===== config.mk =====
export PLATFORM = asap7
export DESIGN_NAME = md_cart_responder
export DESIGN_NICKNAME = d
export VERILOG_FILES = /design/src/rtl/md_cart_pkg.sv /design/src/rtl/md_cart_mapper.sv /design/src/rtl/md_cart_responder.sv
export SDC_FILE = /design/constraint.sdc
export NUM_CORES = 1
export LEC_CHECK = 0
export ABC_AREA = 1
export BUFFER_PORTS_ARGS = -buffer_cell BUFx2_ASAP7_75t_R
export CAP_MARGIN = 5
export CORE_MARGIN = 1.2
export CORE_UTILIZATION = 45
export CORNER = TC
export CTS_CLUSTER_DIAMETER = 5
export CTS_CLUSTER_SIZE = 30
export DETAILED_ROUTE_END_ITERATION = 10
export PLACE_DENSITY = 0.79
export SLEW_MARGIN = 20
export SYNTH_ARGS = -nofsm -noshare
export SYNTH_HDL_FRONTEND = slang
export SYNTH_SLANG_ARGS = --single-unit

===== constraint.sdc =====
# times in ps, capacitances in fF
create_clock -name MCLK -period 250 [get_ports MCLK]
set_input_delay 12.5 -clock MCLK [delete_from_list [all_inputs] [get_ports MCLK]]
set_output_delay 12.5 -clock MCLK [all_outputs]
set_load 2 [all_outputs]

===== src/rtl/md_cart_pkg.sv =====
// md_cart_pkg: shared types and constants for the cartridge responder.
//   cart_state_e : read FSM states
//   PAGE_BITS    : word-offset width of one 512 KB page
//   BANK_W       : bank register width (64 pages of 512 KB)
//   NUM_BANKS    : number of page slots in the 4 MB window
//   TIME_WIN     : cart_address[6:3] value selecting the bank registers
package md_cart_pkg;

  typedef enum logic [1:0] {
    ST_IDLE,
    ST_REQ,
    ST_ABORT,
    ST_DRIVE
  } cart_state_e;

  localparam int PAGE_BITS = 18;
  localparam int BANK_W    = 6;
  localparam int NUM_BANKS = 8;

  localparam logic [3:0] TIME_WIN = 4'hF;

endpackage


===== src/rtl/md_cart_mapper.sv =====
// md_cart_mapper: SSF2-style page mapper.
//   MCLK         in  : master clock
//   ext_reset    in  : synchronous active-high reset (bank[i] <= i)
//   wr_evt       in  : one-cycle /TIME write event
//   cart_address in  : board word address A1..A23
//   cart_data_in in  : board write data (low 6 bits select the page)
//   map_addr     out : ROM word address, fitted to ROM_AW
module md_cart_mapper
  import md_cart_pkg::*;
#(
  parameter int ROM_AW    = 24,
  parameter int MAPPER_EN = 1
) (
  input  logic              MCLK,
  input  logic              ext_reset,
  input  logic              wr_evt,
  input  logic [22:0]       cart_address,
  input  logic [15:0]       cart_data_in,
  output logic [ROM_AW-1:0] map_addr
);

  logic [BANK_W-1:0] bank [NUM_BANKS];
  logic [2:0]        page_idx;
  logic [31:0]       full_addr;

  assign page_idx = cart_address[PAGE_BITS+2:PAGE_BITS];

  // Slot 0 is hard-wired to page 0 so the vector table never moves.
  always_ff @(posedge MCLK) begin
    if (ext_reset) begin
      for (int i = 0; i < NUM_BANKS; i++) bank[i] <= BANK_W'(i);
    end else if (wr_evt && cart_address[6:3] == TIME_WIN &&
                 cart_address[2:0] != 3'd0) begin
      bank[cart_address[2:0]] <= cart_data_in[BANK_W-1:0];
    end
  end

  // Build the address in a wide container, then zero-extend or truncate.
  always_comb begin
    full_addr = '0;
    if (MAPPER_EN != 0)
      full_addr[PAGE_BITS+BANK_W-1:0] = {bank[page_idx], cart_address[PAGE_BITS-1:0]};
    else
      full_addr[22:0] = cart_address;
  end

  assign map_addr = full_addr[ROM_AW-1:0];

endmodule


===== src/rtl/md_cart_responder.sv =====
// md_cart_responder: cart-slot responder serving ROM reads over req/ack.
//   MCLK, ext_reset            : clock, synchronous active-high reset
//   cart_address, cart_data_in : board address / write data
//   cart_ce0_n, cart_oe_n      : ROM select and read strobe (active low)
//   cart_lwr_n, cart_time_n    : low-byte write and /TIME select (active low)
//   cart_data, cart_data_en    : read data and its drive enable
//   M3                         : mode select, tied to MD mode
//   rom_req, rom_addr          : memory request and word address
//   rom_ack, rom_q             : completion pulse and same-cycle read data
//
// state    | meaning
// ST_IDLE  | waiting for ce0 and oe both low
// ST_REQ   | rom_req high, waiting for ack
// ST_ABORT | strobe released early; hold rom_req until ack, drop data
// ST_DRIVE | driving cart_data until ce0 or oe released
module md_cart_responder
  import md_cart_pkg::*;
#(
  parameter int ROM_AW    = 24,
  parameter int MAPPER_EN = 1
) (
  input  logic              MCLK,
  input  logic              ext_reset,
  input  logic [22:0]       cart_address,
  input  logic [15:0]       cart_data_in,
  input  logic              cart_ce0_n,
  input  logic              cart_oe_n,
  input  logic              cart_lwr_n,
  input  logic              cart_time_n,
  output logic [15:0]       cart_data,
  output logic              cart_data_en,
  output logic              M3,
  output logic              rom_req,
  output logic [ROM_AW-1:0] rom_addr,
  input  logic              rom_ack,
  input  logic [15:0]       rom_q
);

  cart_state_e       state, state_nxt;
  logic [3:0]        sync1, sync2;  // {time, lwr, oe, ce0}
  logic              ce0_s, oe_s, lwr_s, time_s;
  logic              sel, wr_act, wr_act_q, wr_evt;
  logic [ROM_AW-1:0] map_addr;

  assign M3 = 1'b0;

  always_ff @(posedge MCLK) begin
    if (ext_reset) begin
      sync1    <= 4'hF;
      sync2    <= 4'hF;
      wr_act_q <= 1'b0;
    end else begin
      sync1    <= {cart_time_n, cart_lwr_n, cart_oe_n, cart_ce0_n};
      sync2    <= sync1;
      wr_act_q <= wr_act;
    end
  end

  assign {time_s, lwr_s, oe_s, ce0_s} = sync2;
  assign sel    = ~ce0_s & ~oe_s;
  // Register writes only count with ce0 high; ROM-area writes are dropped.
  assign wr_act = ~time_s & ~lwr_s & ce0_s;
  assign wr_evt = wr_act & ~wr_act_q;

  md_cart_mapper #(
    .ROM_AW    (ROM_AW),
    .MAPPER_EN (MAPPER_EN)
  ) u_mapper (
    .MCLK         (MCLK),
    .ext_reset    (ext_reset),
    .wr_evt       (wr_evt),
    .cart_address (cart_address),
    .cart_data_in (cart_data_in),
    .map_addr     (map_addr)
  );

  always_ff @(posedge MCLK) begin
    if (ext_reset) begin
      state     <= ST_IDLE;
      rom_addr  <= '0;
      cart_data <= 16'h0000;
    end else begin
      state <= state_nxt;
      if (state == ST_IDLE && sel) rom_addr <= map_addr;
      if (state == ST_REQ && rom_ack) cart_data <= rom_q;
    end
  end

  // An ack coinciding with release still completes; DRIVE then exits next cycle.
  always_comb begin
    state_nxt    = state;
    rom_req      = 1'b0;
    cart_data_en = 1'b0;
    case (state)
      ST_IDLE: if (sel) state_nxt = ST_REQ;
      ST_REQ: begin
        rom_req = 1'b1;
        if (rom_ack) state_nxt = ST_DRIVE;
        else if (!sel) state_nxt = ST_ABORT;
      end
      ST_ABORT: begin
        rom_req = 1'b1;
        if (rom_ack) state_nxt = ST_IDLE;
      end
      ST_DRIVE: begin
        cart_data_en = 1'b1;
        if (!sel) state_nxt = ST_IDLE;
      end
      default: state_nxt = ST_IDLE;
    endcase
  end

endmodule


==> summary.md, run 1 <==
| Metric | Value |
|---|---|
| WL M4 | approximately 140 um |
| DR pass1 iterations | 4 |
| Final Max Tran Viols | 0 |
| CP Data Arrival Time | about 300 ps |
| Cell taking the most area after synthesis | DFFHQNx1 |
| Ports | 105 |
| Finished Layout Cells | about 750 |
| Part of the cycle the worst path needs | 97.3% |
| FFs w/ async S/R, synth | 0% |
| Syn_nets | roughly 540 |
| Clk slew on worst S/H paths | around 26 ps |
| RePlAce Congestion | 0.573 |
| Reg power frac | 52.5% |
| RSZ-0062 raised after global routing | yes |
| Avg Inst Size Synth | 0.132 um^2 |
| Required time worst endpoint | 309 ps |
| FMAX | 4.11 GHz |
| R2R depth | 7 |
| Cell row count | 43 |
| Final WS setup | 6.77 ps |
| Die width | 14.2 um |
| Clock group share of total power | 35.3% |
| Hold Crit Depth | 4 |
| Clk buf depth | 2 |
| Antenna-violating nets left | 0 |
| Worst Hold End | state[1]$_SDFFE_PP0P_ |
| Switching Fraction | 23.8% |
| Largest net degree at the start of global routing | 47 |
| Leak | 74.3 nW |
| Max-slew headroom | between 50% and 60% |
| R2R setup slack | slightly below 7 ps |
| Post-placement cell count | 644 |
| Post-Syn Instances | 477 |
| First-pass GRT wire length | 2190 um |
| # DRC | 0 |
| Tot GR Track Use | under 10% |
| Cell internal pwr | about 0.64 mW |
| Starting Density | between 40 and 50% |
| Status | finished, final reports clean |
| R2R Path Start | sync2[0]$_SDFF_PP1_ |
| Routed wire length | 1360 um |
| Setup crit start kind | register |
| Filler Cell Count | 628 |
| Layout Nets | approximately 730 |
| Wirelength per Cell | 1.80 um |
| Cell Area, Synth | 62.9 um^2 |
| CTS tree | built |
| Core area | 137 um^2 |
| Reg2reg end | u_mapper.bank[1][3]$_SDFFCE_PN0P_ |
| Diode count | 0 |
| Worst min path class | input port to register |
| Netlist cell types | 26 |
| Min Clock Period, post-route | approximately 240 ps |
| DR vias | 4822 |
| Critical-path cell list | INVx1 > NAND3x1 > NOR2x2 > NAND2x2 > INVx4 > NAND2x1 > OAI22x1 |
| Buf/Inv on CP | 2 |
| Final setup fails | 0 |
| M3 Wirelength | 658 um |
| Gate power share | 12.2% |
| Wl on M2 | between 500 and 600 um |
| Port Buffers | 91 |
| Critical path class | register to register |
| H-tree lvl count | 3 |
| Slowest cell on the critical path | DFFHQNx1 |
| Root Buffer | BUFx4 |
| Post-synthesis sequential area ratio | 43.1% |
| Worst Skew | approximately 4.2 ps |
| Layout Area Growth over Synthesis | 28.4% |
| Placed wire-length estimate | 938 um |
| Share of post-route cells with drive strength above 1 | between 40% and 50% |
| Worst-path maximum fanout | 8 |
| Max-cap viol count | 0 |
| FF+latch count, synth | 93 |
| Worst ir drop on vdd | 3740 uV |
| Pre-CTS setup slack | 15.2 ps |
| Drt initial violations | slightly below 80 |
| CP max stage delay | 57 ps |
| CP delay by family, top | simple AND/OR/NAND/NOR gates |
| CTS buffer count | 9 |
| Full die area | 202 um^2 |
| Slew @ Worst Pin | roughly 130 ps |
| Via density | between 6 and 7 |
| Die H | approximately 14 um |
| Synth area leaders | DFFHQNx1 (43%), OA21x2 (7.8%), OAI22x1 (7.0%) |
| Hold Crit Start | ext_reset |
| Crit path capture type | register |
| Vias in the first global route | 4675 |
| Primary FF master, synth | DFFHQNx1 |
| Sink Count | 93 |
| GR Overflow Total | 0 |
| Share of the synthesized area in the top cell type | 43.1% |
| Worst-skew pair later-pin latency | 65 ps |
| Count of final hold-check violations | 0 |
| Synth warn | 2 |
| Pwr dens | 10400 nW/um^2 |
| Sw Pwr | 0.201 mW |
==> power by group through the flow <==
| stage | Sequential [mW] | Combinational [mW] | Clock [mW] |
|---|---|---|---|
| final | 0.442 | 0.103 | 0.298 |
| after floorplan | 0.461 | 0.0556 | 0 |
| after detailed placement | 0.461 | 0.0785 | 0 |
| after CTS | 0.442 | 0.0997 | 0.302 |
| after global routing | 0.442 | 0.107 | 0.317 |
| after global placement | 0.461 | 0.0775 | 0 |
==> registers in the layout, indices dropped and copies added (netlist names) <==
register / cells
wr_act_q: 1
sync1: 4
cart_data: 16
sync2: 4
rom_addr: 24
u_mapper.bank: 42
state: 2
==> worst reg2reg max path, delay by kind of cell, from the launching register on <==
kind | cells | stage delay (ps)
AND/OR/NAND/NOR | 4 | 122
flip-flops | 1 | 57
buffers and inverters | 2 | 39
AO/OA/AOI/OAI | 1 | 20
==> synth_stat cells (2+ instances only) <==
library cell,instances
DFFHQNx1,93
INVx1,80
OA21x2,48
NOR2x1,42
NAND2x1,34
OAI22x1,30
AOI21x1,23
BUFx2,23
OAI21x1,20
OA211x2,17
OR4x1,16
AO21x1,13
NOR3x1,11
AND2x2,5
OR2x2,4
INVx2,3
NAND2x2,3
NAND3x1,3
NOR3x2,2
==> layout make-up <==
| cell class | instances | area, um^2 | share of cell area [%] |
|---|---|---|---|
| Multi-Input combinational cell | 274 | 30.1 | 37.3 |
| Sequential cell | 93 | 27.1 | 33.6 |
| Timing Repair Buffer | 201 | 15.1 | 18.7 |
| Inverter | 84 | 3.79 | 4.70 |
| Tap cell | 86 | 2.51 | 3.11 |
| Clock buffer | 14 | 2.00 | 2.47 |
| Clock inverter | 1 | 0.0729 | 0.0903 |
| Tie cell | 1 | 0.0437 | 0.0542 |
==> cell families (layout without fill, tap and decap cells) <==
| family | count (synthesis) | count (layout) | synth area share, % |
|---|---|---|---|
| AO/OA/AOI/OAI | 151 | 151 | 27.7 |
| AND/OR/NAND/NOR | 123 | 123 | 20.1 |
| buffers and inverters | 109 | 300 | 8.97 |
| flip-flops | 93 | 93 | 43.1 |
| other | 1 | 1 | 0.0696 |
==> routing by layer <==
metal  up-vias  global-route usage, %  part of all wire (%)
M3         268                   17.2                    48
M2        2564                   18.7                    38
M6           0                      0                     0
M5           0                   2.76                   3.4
M7           -                      0                     0
M4          47                   2.66                    10
M1        1943                      -                     -
==> how the worst max path moves through the flow <==
stage	slack, ps	from	depth (start not counted)	to
floorplan	21	state[0]$_SDFFE_PP0P_	5	cart_data[10]$_SDFFE_PP0P_
global route	-3	sync2[0]$_SDFF_PP1_	7	u_mapper.bank[1][4]$_SDFFCE_PN0P_
detailed placement	15	sync2[0]$_SDFF_PP1_	7	u_mapper.bank[1][4]$_SDFFCE_PN0P_
CTS	7	state[0]$_SDFFE_PP0P_	6	rom_req
global placement	17	sync2[0]$_SDFF_PP1_	7	u_mapper.bank[1][4]$_SDFFCE_PN0P_
finish	7	sync2[0]$_SDFF_PP1_	7	u_mapper.bank[1][3]$_SDFFCE_PN0P_
==> cell usage in the layout (no fill, tap or decap), drive strengths merged <==
| master | netlist | final |
|---|---|---|
| OAI22 | 30 | 30 |
| AOI21 | 23 | 23 |
| AND3 | 1 | 1 |
| TIELO | 1 | 1 |
| AND4 | 1 | 1 |
| OA21 | 48 | 48 |
| INV | 84 | 85 |
| AO21 | 13 | 13 |
| OR4 | 16 | 16 |
| NAND3 | 3 | 3 |
| OAI21 | 20 | 20 |
| AND2 | 5 | 5 |
| OR2 | 4 | 4 |
| NOR3 | 13 | 13 |
| DFFHQN | 93 | 93 |
| NAND2 | 37 | 37 |
| BUF | 25 | 215 |
| OA211 | 17 | 17 |
| NOR2 | 43 | 43 |
==> per-stage QoR <==
| step | utilization (%) | hold WS [ps] | instance area [um^2] | total power, mW | TNS (ps) |
|---|---|---|---|---|---|
| floorplan | - | 21.5 | 62.9 | 0.517 | 0 |
| detailed placement | 52.4 | 39.1 | 71.6 | 0.540 | 0 |
| global route | 59.1 | 0.0712 | 80.7 | 0.866 | -20.9 |
| CTS | 58.6 | 0.0859 | 80.1 | 0.844 | 0 |
| finish | 59.1 | 4.86 | 80.7 | 0.842 | 0 |
| global placement | 52.4 | 39.0 | 71.6 | 0.539 | 0 |
==> repair_timing <==
action	CTS	global route
cloned	0	0
gates resized for setup	1	2
setup endpoints to repair	1	11
pin swaps	1	2
hold buffers	83	8
setup buffers	4	0
endpoints found under the hold margin	88	10
No activity file was read; power rests on OpenSTA's default activity.
==> inputs of run 2 (changes only) <==
--- a/config.mk
+++ b/config.mk
@@ -5,7 +5,6 @@
 export SDC_FILE = /design/constraint.sdc
 export NUM_CORES = 1
 export LEC_CHECK = 0
-export ABC_AREA = 1
 export BUFFER_PORTS_ARGS = -buffer_cell BUFx2_ASAP7_75t_R
 export CAP_MARGIN = 5
 export CORE_MARGIN = 1.2
==> summary.md, run 2 <==
| Metric | Value |
|---|---|
| Status | finished, final reports clean (unchanged) |
| DR pass1 iterations | 4 (unchanged) |
| Post-synthesis sequential area ratio | 42.6% (was 43.1%) |
| Buf/Inv on CP | 2 (unchanged) |
| Share of post-route cells with drive strength above 1 | 46.9% (was 45.2%) |
| Critical-path cell list | AND5x2 > AND5x2 > BUFx12f > BUFx6f > AND4x1 > AOI21x1 (was INVx1 > NAND3x1 > NOR2x2 > NAND2x2 > INVx4 > NAND2x1 > OAI22x1) |
| Gate power share | 11.3% (was 12.2%) |
| Most frequent CP cell | AND5x2 |
| Starting Density | 46.4% (was 46.0%) |
| Share of the synthesized area in the top cell type | 42.6% (was 43.1%) |
| Max-slew headroom | 48.6% (was 59.1%) |
| R2R Path Start | wr_act_q$_SDFF_PP0_ (was sync2[0]$_SDFF_PP1_) |
| Syn_nets | 565 (was 539) |
| Crit path capture type | register (unchanged) |
| Die H | 14.3 um (was 14.2 um) |
| Vias in the first global route | 4739 (was 4675) |
| Core area | 137 um^2 (about the same) |
| Die width | 14.3 um (was 14.2 um) |
| Worst-skew pair later-pin latency | 66 ps (was 65 ps) |
| Wirelength per Cell | 1.84 um (was 1.80 um) |
| DR vias | 5057 (was 4822) |
| CP delay by family, top | simple AND/OR/NAND/NOR gates (unchanged) |
| Highest-count cells in the layout ignoring fill and taps | BUFx2 (179), DFFHQNx1 (93), INVx1 (75) (was BUFx2 (181), DFFHQNx1 (93), INVx1 (78)) |
| Worst ir drop on vdd | 4680 uV (was 3740 uV) |
| Part of the cycle the worst path needs | 98.6% (was 97.3%) |
| GR peak layer | M2 (unchanged) |
| Clk slew on worst S/H paths | 28 ps (was 26 ps) |
| Leak | 77.6 nW (was 74.3 nW) |
| Worst Setup EP | u_mapper.bank[5][2]$_SDFFCE_PN1P_ (was u_mapper.bank[1][3]$_SDFFCE_PN0P_) |
| Synth area leaders | DFFHQNx1 (43%), OA211x2 (8.4%), NAND2x1 (7.6%) (was DFFHQNx1 (43%), OA21x2 (7.8%), OAI22x1 (7.0%)) |
| Final Cell Area | 79.9 um^2 (was 80.7 um^2) |
| Worst min path class | input port to register (unchanged) |
| Clk buf depth | 2 (unchanged) |
| Count of final hold-check violations | 0 (unchanged) |
| GR Util M2 | 17.4% (was 18.7%) |
| Final setup fails | 0 (unchanged) |
| M4 Usage GRT | 2.89% (was 2.66%) |
| Slowest cell on the critical path | DFFHQNx1 (unchanged) |
| Sw Pwr | 0.192 mW (was 0.201 mW) |
| Avg Inst Size Synth | 0.127 um^2 (was 0.132 um^2) |
| Total power | 0.775 mW (was 0.842 mW) |
| Cell row count | 43 (unchanged) |
| Layout Area Growth over Synthesis | 25.4% (was 28.4%) |
| CTS buffer count | 9 (unchanged) |
| R2R depth | 6 (was 7) |
| Pwr dens | 9700 nW/um^2 (was 10400 nW/um^2) |
| Largest Register | u_mapper.bank (unchanged) |
| Min Clock Period, post-route | 247 ps (was 243 ps) |
| Max FFs per register | 42 (unchanged) |
| Most common cell after layout, fill and taps aside | BUFx2 (unchanged) |
| Cell taking the most area after synthesis | DFFHQNx1 (unchanged) |
| Layout Nets | 736 (was 726) |
| Worst-path maximum fanout | 8 (unchanged) |
| Worst Setup SP | wr_act_q$_SDFF_PP0_ (was sync2[0]$_SDFF_PP1_) |
| Netlist cell types | 27 (was 26) |
| Cell internal pwr | 0.583 mW (was 0.641 mW) |
| WP depth | 6 (was 7) |
| M3 GRT Util | 16.8% (was 17.2%) |
| Sink Count | 93 (unchanged) |
| CTS tree | built (unchanged) |
| Dpl cell area | 71.5 um^2 (was 71.6 um^2) |
| Reg2reg end | u_mapper.bank[5][2]$_SDFFCE_PN1P_ (was u_mapper.bank[1][3]$_SDFFCE_PN0P_) |
| RePlAce Congestion | 0.580 (was 0.573) |
| R2R setup slack | 3 ps (was 7 ps) |
| Worst Skew | 5.30 ps (was 4.18 ps) |
| FFs w/ async S/R, synth | 0% (unchanged) |
| Filler Cell Count | 657 (was 628) |
| Required time worst endpoint | 310 ps (was 309 ps) |
| Tot GR Track Use | 8.25% (was 8.50%) |
| Multi-input logic area | 30.0 um^2 (was 30.1 um^2) |
| Hold Crit Depth | 4 (unchanged) |
| Most frequent cell after synthesis | DFFHQNx1 (unchanged) |
| Cell Area, Synth | 63.7 um^2 (was 62.9 um^2) |
| FMAX | 4.06 GHz (was 4.11 GHz) |
| H-tree lvl count | 3 (unchanged) |
| FF+latch count, synth | 93 (unchanged) |
| # DRC | 0 (unchanged) |
| GR Overflow Total | 0 (unchanged) |
| CP Data Arrival Time | 306 ps (was 302 ps) |
| Placed wire-length estimate | 980 um (was 938 um) |
| Synth warn | 2 (unchanged) |
| Reg area | 27.1 um^2 (unchanged) |
| Port Buffers | 91 (unchanged) |
| Via density | 6.62 (was 6.40) |
| Reg power frac | 57.2% (was 52.5%) |
| Biggest regs | u_mapper.bank: 42 flops, rom_addr: 24 flops, cart_data: 16 flops (unchanged) |
| Post-Syn Instances | 503 (was 477) |
| Antenna-violating nets left | 0 (unchanged) |
| Routed wire length | 1410 um (was 1360 um) |
| Largest net degree at the start of global routing | 52 (was 47) |
| Critical path class | register to register (unchanged) |
| Most instantiated cells after synthesis | DFFHQNx1 (93), INVx1 (75), NAND2x1 (55) (was DFFHQNx1 (93), INVx1 (80), OA21x2 (48)) |
| Primary FF master, synth | DFFHQNx1 (unchanged) |
| Switching Fraction | 24.8% (was 23.8%) |
| Diode count | 0 (unchanged) |
| Final Max Tran Viols | 0 (unchanged) |
| CP max stage delay | 61 ps (was 57 ps) |
| RSZ-0062 raised after global routing | yes (unchanged) |
| Drt initial violations | 131 (was 77) |
| Ports | 105 (unchanged) |
| Full die area | 204 um^2 (was 202 um^2) |
| Max-cap viol count | 0 (unchanged) |
| Clock group share of total power | 31.5% (was 35.3%) |
| Slew @ Worst Pin | 165 ps (was 131 ps) |
| Setup crit start kind | register (unchanged) |
| Root Buffer | BUFx4 (unchanged) |
| First-pass GRT wire length | 2240 um (was 2190 um) |
run 2: cell types whose count changed after synthesis, moves of 13 or more:
cell	previous run	this run
OA21x2	48	8
NAND2x1	34	55
OAI21x1	20	6
AO21x2	0	20
OA211x2	17	46
OAI22x1	30	0
AOI21x1	23	10
AND4x1	1	35
run 2: timing repair:
action,in CTS,in global routing
gates resized for setup,2,3
setup buffers,0,0
endpoints found under the setup margin,22,18
endpoints found under the hold margin,71,1
gates cloned,1,1
pin swaps,1,1
hold buffers,87,1
run 2: power groups by stage:
stage	combinational [mW]	clock (mW)	sequential, mW
2_1_floorplan	0.0425	0	0.462
3_3_place_gp	0.0631	0	0.462
3_5_place_dp	0.0635	0	0.462
4_1_cts	0.0864	0.248	0.443
5_1_grt	0.0914	0.258	0.443
6_report	0.0876	0.244	0.443
run 2: routing by layer:
layer / vias to the layer above / routed length (um)
M2: 2617 / 502
M1: 2045 / -
M3: 321 / 702
M5: 0 / 69
M7: - / 0
M4: 74 / 131
M6: 0 / 0
run 2: how the worst min path moves through the flow:
stage                                from                                end  slack (ps)
after detailed placement       cart_lwr_n                sync1[2]$_SDFF_PP1_          39
final                     cart_data_in[3]  u_mapper.bank[4][3]$_SDFFCE_PN0P_           3
after global placement        cart_time_n                sync1[3]$_SDFF_PP1_          39
after CTS                 cart_data_in[0]  u_mapper.bank[4][0]$_SDFFCE_PN0P_         0.8
after floorplan                cart_ce0_n                sync1[0]$_SDFF_PP1_          23
after global routing      cart_address[1]           rom_addr[1]$_SDFFE_PP0P_           1
run 2: final cells by class:
class	instances	area share, %
Timing Repair Buffer	199	19.1
Clock buffer	13	1.73
Tie cell	1	0.0548
Multi-Input combinational cell	294	37.6
Sequential cell	93	34.0
Tap cell	86	3.14
Inverter	76	4.18
Clock inverter	2	0.237
run 2: cell families (layout without fill, tap and decap cells):
group / count (synthesis) / in the layout / share of synthesized area, %
compound gates: 111 / 111 / 19.7
xor+xnor: 1 / 1 / 0.252
buf+inv: 115 / 290 / 10.3
flops: 93 / 93 / 42.6
other cells: 1 / 1 / 0.0687
simple gates: 182 / 182 / 27.1
run 2: worst min-delay path, cell delays in order:
cell and delay (ps):
BUFx2 15, BUFx2 23, AND4x1 18, AO21x1 17
run 2: stage by stage:
stage,util (%),setup slack (ps),instances,TNS [ps],hold slack [ps]
finish,58.2,3.40,764,0,3.45
global route,58.2,-0.993,764,-1.49,1.42
CTS,58.0,1.91,762,0,0.751
detailed placement,52.1,-6.02,659,-46.7,39.2
global placement,52.1,-3.40,659,-19.1,38.8
floorplan,-,2.98,503,0,22.6
==> inputs of run 3 (changes only) <==
--- a/config.mk
+++ b/config.mk
@@ -13,6 +13,7 @@
 export CTS_CLUSTER_DIAMETER = 5
 export CTS_CLUSTER_SIZE = 30
 export DETAILED_ROUTE_END_ITERATION = 10
+export HOLD_SLACK_MARGIN = 12.0
 export PLACE_DENSITY = 0.79
 export SLEW_MARGIN = 20
 export SYNTH_ARGS = -nofsm -noshare
==> summary.md, run 3 (synthesis results as in run 2) <==
| Metric | Value |
|---|---|
| Critical path class | register to register (unchanged) |
| Port Buffers | 91 (unchanged) |
| Min Clock Period, post-route | 245 ps (was 247 ps) |
| RSZ-0062 raised after global routing | yes (unchanged) |
| Post-CTS setup buffers | 0 (unchanged) |
| H-tree lvl count | 3 (unchanged) |
| Clk slew on worst S/H paths | 26 ps (was 28 ps) |
| Max FFs per register | 42 (unchanged) |
| Worst Setup SP | sync2[2]$_SDFF_PP1_ (was wr_act_q$_SDFF_PP0_) |
| Worst min path class | input port to register (unchanged) |
| Vias in the first global route | 5100 (was 4739) |
| R2R Path Start | sync2[2]$_SDFF_PP1_ (was wr_act_q$_SDFF_PP0_) |
| CTS buffer count | 9 (unchanged) |
| Diode count | 0 (unchanged) |
| CTS tree | built (unchanged) |
| M3 Wirelength | 748 um (was 702 um) |
| CP Data Arrival Time | 307 ps (was 306 ps) |
| Final Max Tran Viols | 0 (unchanged) |
| Wl on M2 | 520 um (was 502 um) |
| Max-cap viol count | 0 (unchanged) |
| GR Overflow Total | 0 (unchanged) |
| Share of post-route cells with drive strength above 1 | 49.9% (was 46.9%) |
| Ports | 105 (unchanged) |
| Full die area | 204 um^2 (unchanged) |
| Count of final hold-check violations | 0 (unchanged) |
| Max-slew headroom | 45.3% (was 48.6%) |
| Setup crit start kind | register (unchanged) |
| Worst-path maximum fanout | 7 (was 8) |
| Crit path capture type | register (unchanged) |
| Routed wire length | 1510 um (was 1410 um) |
| Tot GR Track Use | 8.96% (was 8.25%) |
| Worst Skew | 5.06 ps (was 5.30 ps) |
| Antenna-violating nets left | 0 (unchanged) |
| Cell row count | 43 (unchanged) |
| Layout Nets | 776 (was 736) |
| # DRC | 0 (unchanged) |
| Highest-count cells in the layout ignoring fill and taps | BUFx2 (219), DFFHQNx1 (93), INVx1 (75) (was BUFx2 (179), DFFHQNx1 (93), INVx1 (75)) |
| Root Buffer | BUFx4 (unchanged) |
| Hold slack final | 14.5 ps (was 3.45 ps) |
| Status | finished, final reports clean (unchanged) |
| Part of the cycle the worst path needs | 97.8% (was 98.6%) |
| Sink Count | 93 (unchanged) |
| Wirelength per Cell | 1.87 um (was 1.84 um) |
| CP max stage delay | 77 ps (was 61 ps) |
| Pre-CTS setup slack | -6.02 ps (unchanged) |
| FMAX | 4.09 GHz (was 4.06 GHz) |
| WL M4 | 144 um (was 131 um) |
| Hold Crit Start | cart_data_in[0] (was cart_data_in[3]) |
| Critical-path cell list | INVx1 > OR4x1 > OR5x1 > AO21x2 (was AND5x2 > AND5x2 > BUFx12f > BUFx6f > AND4x1 > AOI21x1) |
| Leak | 81.3 nW (was 77.6 nW) |
| Final WS setup | 5.40 ps (was 3.40 ps) |
| Layout Area Growth over Synthesis | 30.0% (was 25.4%) |
| Largest Register | u_mapper.bank (unchanged) |
| Buf/Inv on CP | 1 (was 2) |
| DR pass1 iterations | 4 (unchanged) |
| Slew @ Worst Pin | 175 ps (was 165 ps) |
| Most common cell after layout, fill and taps aside | BUFx2 (unchanged) |
| Required time worst endpoint | 313 ps (was 310 ps) |
| Filler Cell Count | 630 (was 657) |
| CP delay by family, top | simple AND/OR/NAND/NOR gates (unchanged) |
| Starting Density | 46.4% (unchanged) |
| Pwr dens | 9460 nW/um^2 (was 9700 nW/um^2) |
| Via density | 6.52 (was 6.62) |
| Worst-skew pair later-pin latency | 66 ps (about the same) |
| Final Cell Area | 82.8 um^2 (was 79.9 um^2) |
| Drt initial violations | 164 (was 131) |
| Die width | 14.3 um (unchanged) |
| Core area | 137 um^2 (unchanged) |
| Slowest cell on the critical path | OR5x1 (was DFFHQNx1) |
| Total power | 0.783 mW (was 0.775 mW) |
| Biggest regs | u_mapper.bank: 42 flops, rom_addr: 24 flops, cart_data: 16 flops (unchanged) |
| Die H | 14.3 um (unchanged) |
| Clk buf depth | 2 (unchanged) |
| First-pass GRT wire length | 2420 um (was 2240 um) |
| Worst ir drop on vdd | 4300 uV (was 4680 uV) |
| RePlAce Congestion | 0.580 (unchanged) |
| Top sig layer | M5 (unchanged) |
| DR vias | 5239 (was 5057) |
| Final setup fails | 0 (unchanged) |
| Dpl cell area | 71.5 um^2 (unchanged) |
| Largest net degree at the start of global routing | 52 (unchanged) |
| Placed wire-length estimate | 980 um (unchanged) |
| TNS Setup | 0 ps (unchanged) |
run 3: cell types whose count changed in the layout (fill, tap and decap cells not counted):
cell,change
BUFx2,+40
run 3: stage by stage:
| step | utilization, % | instances |
|---|---|---|
| floorplan | - | 503 |
| global placement | 52.1 | 659 |
| detailed placement | 52.1 | 659 |
| CTS | 60.1 | 802 |
| global route | 60.3 | 804 |
| finish | 60.3 | 804 |
run 3: power breakdown:
group	leakage (nW)	switching (mW)	internal (mW)
combinational	59.2	0.0470	0.0483
clock	1.85	0.146	0.0986
sequential	20.3	0.00231	0.441
total	81.3	0.195	0.588
run 3: metal layers:
layer  global-route usage [%]  up-vias
M7                          0        -
M6                          0        0
M5                       4.25        0
M1                          -     2125
M3                       18.4      311
M2                       18.1     2722
M4                       2.86       81
run 3: worst paths after layout:
kind                                       end  slack [ps]  cells after the start
max          u_mapper.bank[5][3]$_SDFFCE_PN0P_           5                      4
min          u_mapper.bank[2][0]$_SDFFCE_PN0P_          14                      4
max reg2reg  u_mapper.bank[5][3]$_SDFFCE_PN0P_           5                      4
min reg2reg                sync2[3]$_SDFF_PP1_          46                      1
run 3: cell type report:
type,instances,area (um^2),area share (%)
Tap cell,86,2.51,3.03
Sequential cell,93,27.1,32.8
Clock inverter,2,0.190,0.229
Multi-Input combinational cell,294,30.0,36.2
Clock buffer,13,1.39,1.67
Inverter,76,3.34,4.03
Timing Repair Buffer,239,18.2,22.0
Tie cell,1,0.0437,0.0528
run 3: timing repair:
item	4_1_cts	5_1_grt
gates resized for setup	2	3
hold buffers	127	1
gates cloned	1	1
setup endpoints to repair	22	20
endpoints found under the hold margin	87	1
pin swaps	1	1
run 3: tightest hold or removal path, cell delays in order:
cell	delay (ps)
BUFx2	13
BUFx2	21
OR4x1	16
OA21x2	17
